$ cat config.mk
export PLATFORM = ihp-sg13g2
export DESIGN_NAME = noc_output_port_arbiter
export DESIGN_NICKNAME = d
export VERILOG_FILES = /design/src/rtl/noc_output_port_arbiter.sv
export SDC_FILE = /design/constraint.sdc
export NUM_CORES = 1
export LEC_CHECK = 0
export BUFFER_PORTS_ARGS = -buffer_cell sg13g2_buf_2
export CAP_MARGIN = 10
export CORE_UTILIZATION = 50
export DETAILED_ROUTE_END_ITERATION = 10
export GPL_ROUTABILITY_DRIVEN = 1
export GPL_TIMING_DRIVEN = 0
export PLACE_DENSITY = 0.82
export SKIP_CTS_REPAIR_TIMING = 1
export SYNTH_ARGS = -nofsm -noshare
export SYNTH_HDL_FRONTEND = slang
export SYNTH_SLANG_ARGS = --single-unit
export TNS_END_PERCENT = 50
$ cat constraint.sdc
create_clock -name clk -period 4.5 [get_ports clk]
set_input_delay 0.45 -clock clk [delete_from_list [all_inputs] [get_ports clk]]
set_output_delay 0.45 -clock clk [all_outputs]
set_load 0.05 [all_outputs]
$ cat src/rtl/noc_output_port_arbiter.sv
// Round-robin arbiter plus one-entry output register for a mesh-router output port.
// Grants one of five requesters per cycle and presents the packet on a valid/ready link.
module noc_output_port_arbiter #(
    parameter int unsigned PACKET_LENGTH = 27,
    parameter int unsigned N_PORTS       = 5,
    parameter int unsigned STALL_CNT_W   = 16
) (
    input  logic                               clk,
    input  logic                               arst_n,
    input  logic [N_PORTS-1:0]                 req_i,
    input  logic [N_PORTS*PACKET_LENGTH-1:0]   pkt_i,
    output logic [N_PORTS-1:0]                 gnt_o,
    output logic                               out_valid_o,
    output logic [PACKET_LENGTH-1:0]           out_pkt_o,
    output logic [2:0]                         out_src_o,
    input  logic                               out_ready_i,
    output logic [STALL_CNT_W-1:0]             stall_cnt_o
);

    localparam int unsigned SRC_W = 3;

    logic [SRC_W-1:0]         r_ptr;
    logic                     r_valid;
    logic [PACKET_LENGTH-1:0] r_pkt;
    logic [SRC_W-1:0]         r_src;
    logic [STALL_CNT_W-1:0]   r_stall;

    logic                     w_load_en;
    logic                     w_found;
    logic [SRC_W-1:0]         w_win;
    logic [N_PORTS-1:0]       w_gnt;
    logic [PACKET_LENGTH-1:0] w_pkt;
    logic [SRC_W-1:0]         w_ptr_nxt;

    assign w_load_en = !r_valid || out_ready_i;

    // First requester at or after the pointer, wrapping SOUTH back to LOCAL.
    always_comb begin
        int unsigned idx;
        w_found = 1'b0;
        w_win   = '0;
        idx     = 0;
        for (int unsigned k = 0; k < N_PORTS; k++) begin
            idx = (32'(r_ptr) + 32'(k)) % N_PORTS;
            if (!w_found && req_i[idx]) begin
                w_found = 1'b1;
                w_win   = SRC_W'(idx);
            end
        end
    end

    // Grant is suppressed while reset is held so no packet is consumed then.
    always_comb begin
        w_gnt = '0;
        if (arst_n && w_load_en && w_found) begin
            w_gnt[w_win] = 1'b1;
        end
    end

    assign w_pkt     = pkt_i[32'(w_win)*PACKET_LENGTH +: PACKET_LENGTH];
    assign w_ptr_nxt = (w_win == SRC_W'(N_PORTS-1)) ? '0 : w_win + SRC_W'(1);

    always_ff @(posedge clk or negedge arst_n) begin
        if (!arst_n) begin
            r_ptr   <= '0;
            r_valid <= 1'b0;
            r_pkt   <= '0;
            r_src   <= '0;
            r_stall <= '0;
        end else begin
            if (r_valid && !out_ready_i && (r_stall != '1)) begin
                r_stall <= r_stall + STALL_CNT_W'(1);
            end
            if (w_load_en) begin
                if (w_found) begin
                    r_valid <= 1'b1;
                    r_pkt   <= w_pkt;
                    r_src   <= w_win;
                    r_ptr   <= w_ptr_nxt;
                end else begin
                    r_valid <= 1'b0;
                end
            end
        end
    end

    assign gnt_o       = w_gnt;
    assign out_valid_o = r_valid;
    assign out_pkt_o   = r_pkt;
    assign out_src_o   = r_src;
    assign stall_cnt_o = r_stall;

endmodule
==> results.json, run 1 <==
{
  "area_growth_pct": 30.4,
  "wl_metal4_um": 1810,
  "nets": 932,
  "grt-ovfl-total": 0,
  "yosys_warnings": 1,
  "p_per_area_mw_per_mm2": 381,
  "layout_commonest_cell": "buf_2",
  "vias_per_cell": 6.35,
  "clock.fmax_mhz": 273,
  "end_kind": "output port",
  "cts_tree": "built",
  "rsz0062_at_grt": "false",
  "clk_pin_slew_ns": 0.05,
  "synth_ff_type": "dfrbpq_1",
  "fp-row-count": 31,
  "fp.dieW_um": 157,
  "seq_area_frac_synth": 0.329,
  "n_antenna_cell": 0,
  "fin_skew_ns": 0.00886,
  "clk_latency_ns": 0.23,
  "tapCellCount": 0,
  "syn_nets": 680,
  "top_layer": "Metal5",
  "wl_per_cell_um": 29.3,
  "drive_gt1_frac": 0.318,
  "critPathMaxStageDelay_ns": 0.23,
  "fin_crit_sh": 0.814,
  "place_hpwl_um": 19400,
  "crit_chain": "buf_16, buf_1, buf_16, buf_1, inv_2, o21ai_1, nand3b_1, a221oi_1, buf_2, nor2_2, a221oi_1, buf_4, and3_1, buf_8, buf_1, buf_8, buf_1, nor2b_1, buf_2",
  "final_cell_mix": "216 x buf_2, 64 x inv_1, 58 x buf_1, 50 x dfrbpq_1, 39 x nand3_1",
  "routedLengthmetal2_um": 10900,
  "gr-usage-all-layers": 0.124,
  "synth_cells": 537,
  "final_hold_viol_count": 0,
  "drcViolationCount": 0,
  "cts_buffer_depth": 2,
  "start_kind": "flip-flop",
  "drtIter0Drc": 431,
  "crit_family": "buffers and inverters",
  "die_h_um": 157,
  "drtAntennaViolNets": 0,
  "slew_headroom": 0.875,
  "ir_drop_mv": 4.98,
  "coreArea_mm2": 0.0142,
  "io-pin-count": 195,
  "grt_pass1_wl_um": 34800,
  "p_leak_uw": 0.347,
  "numPortBuffers": 191,
  "metal3_length_um": 10500,
  "critPathBufInv": 12,
  "worst-r2r-setup-slack_ns": 1.47,
  "ff2ff_path_depth": 19,
  "hold_path_startpoint": "out_src_o[0]$_DFFE_PN0P_",
  "htree_levels": 3,
  "crit_type": "reg -> out",
  "crit_path_top_delay_cell": "buf_1",
  "wl_um": 23200,
  "vias": 5036,
  "syn_area_mm2": 0.00744,
  "crit_top_cell": "buf_1",
  "grt_max_degree": 9,
  "antenna_found_initial": 0,
  "post-route-min-period_ns": 3.66,
  "drv_fanout": 0,
  "outcome": "complete, no violations",
  "cts-root-buf": "buf_4",
  "worstMarginPinSlew_ns": 0.313,
  "reg2reg_from": "r_ptr[0]$_DFFE_PN0P_",
  "setup_viol": 0,
  "syn-mean-instance-area_um2": 13.9,
  "path_max_fanout": 8,
  "utilization": 0.682,
  "fin_setup_tns_ns": 0,
  "fillers": 727,
  "drt_first_pass_iters": 5,
  "arrival_ns": 3.21,
  "hold_path_end": "out_src_o[0]$_DFFE_PN0P_",
  "cap_viol_max_count": 0,
  "first_global_vias": 5020,
  "drv_slew": 0,
  "critPathRequiredTime_ns": 4.05,
  "die-area_mm2": 0.0247,
  "synth_cell_type_count": 37,
  "ys_seq_elements": 50,
  "initial_core_util": 0.523,
  "holdPathStages": 2,
  "hold_class": "reg -> reg",
  "place_congestion": 0.636,
  "clock-sinks": 50,
  "cts_buffers": 9,
  "r2r-end": "out_pkt_o[18]$_DFFE_PN0P_"
}
worst max-delay path by stage:
stage	startpoint	to	slack, ns	cells after the start
after global routing	r_ptr[0]$_DFFE_PN0P_	gnt_o[0]	0.60	18
after floorplan	req_i[2]	gnt_o[1]	2.02	13
final	r_ptr[0]$_DFFE_PN0P_	gnt_o[0]	0.84	19
after detailed placement	r_ptr[0]$_DFFE_PN0P_	gnt_o[0]	1.13	19
after global placement	req_i[0]	gnt_o[0]	1.89	13
after CTS	r_ptr[0]$_DFFE_PN0P_	gnt_o[0]	0.85	19
worst min-delay path, cell delays in order (launching register included):
cell and delay, ns:
dfrbpq_1 0.18, nand2_1 0.03, o21ai_1 0.04
state kept, by name (all words and copies together) (netlist names):
name         cells
out_valid_o      1
out_pkt_o       27
out_src_o        3
r_ptr            3
stall_cnt_o     16
synthesized netlist by cell type, types with 4 or more instances:
| cell | instances | area share |
|---|---|---|
| inv_1 | 58 | 0.042 |
| dfrbpq_1 | 50 | 0.33 |
| nand3_1 | 39 | 0.048 |
| a21oi_1 | 36 | 0.044 |
| nand2b_1 | 35 | 0.043 |
| a21o_1 | 32 | 0.055 |
| a221oi_1 | 32 | 0.062 |
| a22oi_1 | 30 | 0.044 |
| and2_1 | 29 | 0.035 |
| nand2_1 | 29 | 0.028 |
| buf_2 | 25 | 0.030 |
| nor2_1 | 20 | 0.020 |
| o21ai_1 | 16 | 0.020 |
| nor3_1 | 14 | 0.017 |
| xnor2_1 | 11 | 0.021 |
| buf_8 | 9 | 0.029 |
| nor2b_1 | 9 | 0.011 |
| buf_1 | 8 | 0.0078 |
| mux2_1 | 7 | 0.017 |
| buf_4 | 5 | 0.0098 |
| nand3b_1 | 5 | 0.0085 |
| and3_1 | 4 | 0.0068 |
| or2_1 | 4 | 0.0049 |
| or4_1 | 4 | 0.0078 |
| xor2_1 | 4 | 0.0078 |
cell type report:
type                       count  area, um^2  area share
clock buffer                   9         131      0.0135
multi-input combinational    378        4000       0.413
sequential                    50        2450       0.252
inverter                      60         330      0.0340
timing repair buffer         241        2100       0.216
clock inverter                 6        32.7     0.00337
buffer                        49         660      0.0681
kinds of logic (layout without fill, tap and decap cells):
| logic type | after synthesis | after routing | share of synthesized area |
|---|---|---|---|
| buffers and inverters | 109 | 365 | 0.133 |
| multiplexers | 9 | 9 | 0.0249 |
| AO/OA/AOI/OAI | 146 | 146 | 0.224 |
| AND/OR/NAND/NOR | 208 | 208 | 0.259 |
| XOR/XNOR | 15 | 15 | 0.0293 |
| flip-flops | 50 | 50 | 0.329 |
layer usage:
layer   vias to the layer above  global-route usage
Metal5                        -                   0
Metal4                        2             0.00742
Metal3                      286               0.200
Metal2                     2332               0.302
Metal1                     2416                   -
stage by stage:
step	area [um^2]	worst slack (ns)	hold slack, ns	instances	power [uW]
after floorplan	7440	2.02	0.400	537	2730
after global placement	9180	1.89	0.274	728	3260
after detailed placement	9540	1.13	0.277	778	3470
after CTS	9700	0.852	0.292	793	3660
after global routing	9700	0.598	0.308	793	3920
final	9700	0.836	0.287	793	3690
report_power, final:
group	internal, uW	total [uW]	switching, uW
registers	866	935	69.2
clock network	78.0	186	108
logic	1100	2570	1470
(Power assumes the default switching activity.)
==> run 2, diff against run 1 <==
- ABC_AREA: unset -> 1
- PLACE_DENSITY: 0.82 -> 0.8
- clock period: 4.5 -> 3.8 ns (I/O delays scaled with it)
==> run 2 against run 1 <==
Hold slack better by 0.011 ns. Via count up 5.6%. Area after synthesis up 8.2%. Register-to-register slack worse by 0.29 ns. Critical path depth up 1. Setup slack worse by 0.11 ns. Largest cell class unchanged.
==> results.json, run 2 <==
{
  "r2r-end": "out_pkt_o[9]$_DFFE_PN0P_",
  "wl_um": 24400,
  "crit_chain": "buf_8, xor2_1, nand3_1, nand3_1, nand2_2, nand2_2, nand3_1, buf_4, nor2_2, nand3_1, inv_1, nand2_1, nand2_1, nand2_2, buf_8, buf_1, buf_8, buf_1, nor2_1, buf_2",
  "htree_levels": 3,
  "end_kind": "output port",
  "antenna_found_initial": 0,
  "busiest_layer": "Metal2",
  "n_antenna_cell": 0,
  "outcome": "complete, no violations",
  "cts_tree": "built",
  "clk_pin_slew_ns": 0.05,
  "initial_core_util": 0.511,
  "synth-compound-area-share": 0.0507,
  "die_h_um": 162,
  "layout_commonest_cell": "buf_2",
  "final_hold_viol_count": 0,
  "place_hpwl_um": 20600,
  "ys_seq_elements": 50,
  "crit_path_top_delay_cell": "xor2_1",
  "grt-ovfl-total": 0,
  "start_kind": "flip-flop",
  "synth_cell_type_count": 23,
  "holdPathStages": 2,
  "rsz0062_at_grt": "false",
  "first_global_vias": 5345,
  "vias": 5318,
  "critPathMaxStageDelay_ns": 0.22,
  "synth_comb_area_leader": "simple AND/OR/NAND/NOR gates",
  "yosysMostFrequentCell": "nand2_1",
  "yosys-top-cells-area": "dfrbpq_1 30%, nand2_1 15%, nor2b_1 9.2%",
  "grt_max_degree": 9,
  "vias_per_cell": 5.63,
  "wl_per_cell_um": 25.8,
  "drv_slew": 0,
  "syn_nets": 830,
  "reg2reg_from": "r_ptr[0]$_DFFE_PN0P_",
  "drv_fanout": 0,
  "clk_latency_ns": 0.23,
  "hold_class": "reg -> reg",
  "synth_area_leader_cell": "dfrbpq_1",
  "hold_path_end": "out_src_o[0]$_DFFE_PN0P_",
  "worst-r2r-setup-slack_ns": 1.18,
  "syn_area_mm2": 0.00805,
  "synth_commonest_cells": "169 x nand2_1, 82 x nor2b_1, 77 x nor2_1, 54 x inv_1, 50 x dfrbpq_1",
  "fin_setup_tns_ns": 0,
  "use_metal4": 0.00502,
  "die-area_mm2": 0.0262,
  "seq_area_frac_synth": 0.304,
  "grt_pass1_wl_um": 36500,
  "syn-mean-instance-area_um2": 11.7,
  "area_growth_pct": 28.2,
  "cts-root-buf": "buf_4",
  "fp.dieW_um": 162,
  "fin_skew_ns": 0.00522,
  "yosys.area_share.simple": 0.505,
  "cap_viol_max_count": 0,
  "hold_path_startpoint": "out_src_o[0]$_DFFE_PN0P_",
  "arrival_ns": 2.70,
  "place_congestion": 0.605,
  "coreArea_mm2": 0.0157,
  "gr-usage-all-layers": 0.123,
  "yosys_warnings": 1,
  "final_cell_mix": "206 x buf_2, 169 x nand2_1, 82 x nor2b_1, 77 x nor2_1, 60 x inv_1",
  "drcViolationCount": 0,
  "crit_type": "reg -> out",
  "numPortBuffers": 194,
  "drtIter0Drc": 374,
  "clock-sinks": 50,
  "io-pin-count": 195,
  "tapCellCount": 0,
  "synth_cells": 687,
  "path_max_fanout": 8,
  "synth_ff_type": "dfrbpq_1",
  "muxShareOfSynthArea": 0,
  "fin_crit_sh": 0.809,
  "use_metal3": 0.197,
  "worstMarginPinSlew_ns": 0.283,
  "largest_reg_flops": 27,
  "clock.fmax_mhz": 325,
  "nets": 1083,
  "synthXorXnorAreaFrac": 0.0270,
  "crit_top_cell": "nand3_1",
  "post-route-min-period_ns": 3.08,
  "netlist.area_leader.share": 0.304,
  "drtAntennaViolNets": 0,
  "slew_headroom": 0.887,
  "critPathRequiredTime_ns": 3.42,
  "setup_viol": 0,
  "cts_buffers": 9,
  "fp-row-count": 33,
  "metal2_usage": 0.304,
  "drive_gt1_frac": 0.297,
  "drt_first_pass_iters": 5,
  "ff2ff_path_depth": 22,
  "cts_buffer_depth": 2
}
[run 2: changes by cell type after synthesis, moves of 19 or more]
cell,change
a21o_1,-32
nand2_2,+22
a22oi_1,-30
nand2b_1,-32
nand3b_1,+22
a221oi_1,-32
nand2_1,+140
nor2b_1,+73
nor3_1,+19
and2_1,-29
nor2_1,+57
[run 2: metal layers]
metal / vias up / wire, um
Metal5: - / 24
Metal4: 6 / 1330
Metal3: 233 / 11000
Metal2: 2387 / 12000
Metal1: 2692 / -
[run 2: how the worst max path moves through the flow]
| stage | from | endpoint | slack, ns | depth (start not counted) |
|---|---|---|---|---|
| after floorplan | r_ptr[2]$_DFFE_PN0P_ | gnt_o[0] | 1.51 | 18 |
| after global placement | req_i[3] | gnt_o[3] | 1.41 | 18 |
| after detailed placement | req_i[3] | gnt_o[2] | 0.98 | 20 |
| after CTS | r_ptr[0]$_DFFE_PN0P_ | gnt_o[2] | 0.72 | 20 |
| after global routing | r_ptr[0]$_DFFE_PN0P_ | gnt_o[2] | 0.48 | 19 |
| final | r_ptr[0]$_DFFE_PN0P_ | gnt_o[2] | 0.72 | 20 |
[run 2: stage by stage]
stage,util,hold slack (ns),cells,worst slack [ns],cell area (um^2)
global placement,0.623,0.274,881,1.41,9810
floorplan,-,0.366,687,1.51,8050
detailed placement,0.645,0.282,929,0.981,10200
CTS,0.656,0.298,944,0.716,10300
global route,0.656,0.314,944,0.479,10300
finish,0.656,0.298,944,0.724,10300
[run 2: kinds of logic (layout without fill, tap and decap cells)]
kind of cell,count (synthesis),in the layout
AND/OR/NAND/NOR,477,477
buffers and inverters,100,357
XOR/XNOR,15,15
flip-flops,50,50
AO/OA/AOI/OAI,45,45
[run 2: critical path: cells and delay by family (launching register included)]
kind / cells / cell delay, ns
buffers and inverters: 8 / 1.07
XOR/XNOR: 1 / 0.22
flip-flops: 1 / 0.20
AND/OR/NAND/NOR: 11 / 0.95
[run 2: cell type report]
class / count / area [um^2]
clock buffer: 9 / 131
buffer: 41 / 581
multi-input combinational: 537 / 4690
timing repair buffer: 242 / 2110
fill: 872 / 5420
clock inverter: 6 / 32.7
sequential: 50 / 2450
inverter: 59 / 334
Power of run 2 is not shown: default switching activity piles up to over one toggle a cycle in this logic, so the estimate is an artifact.
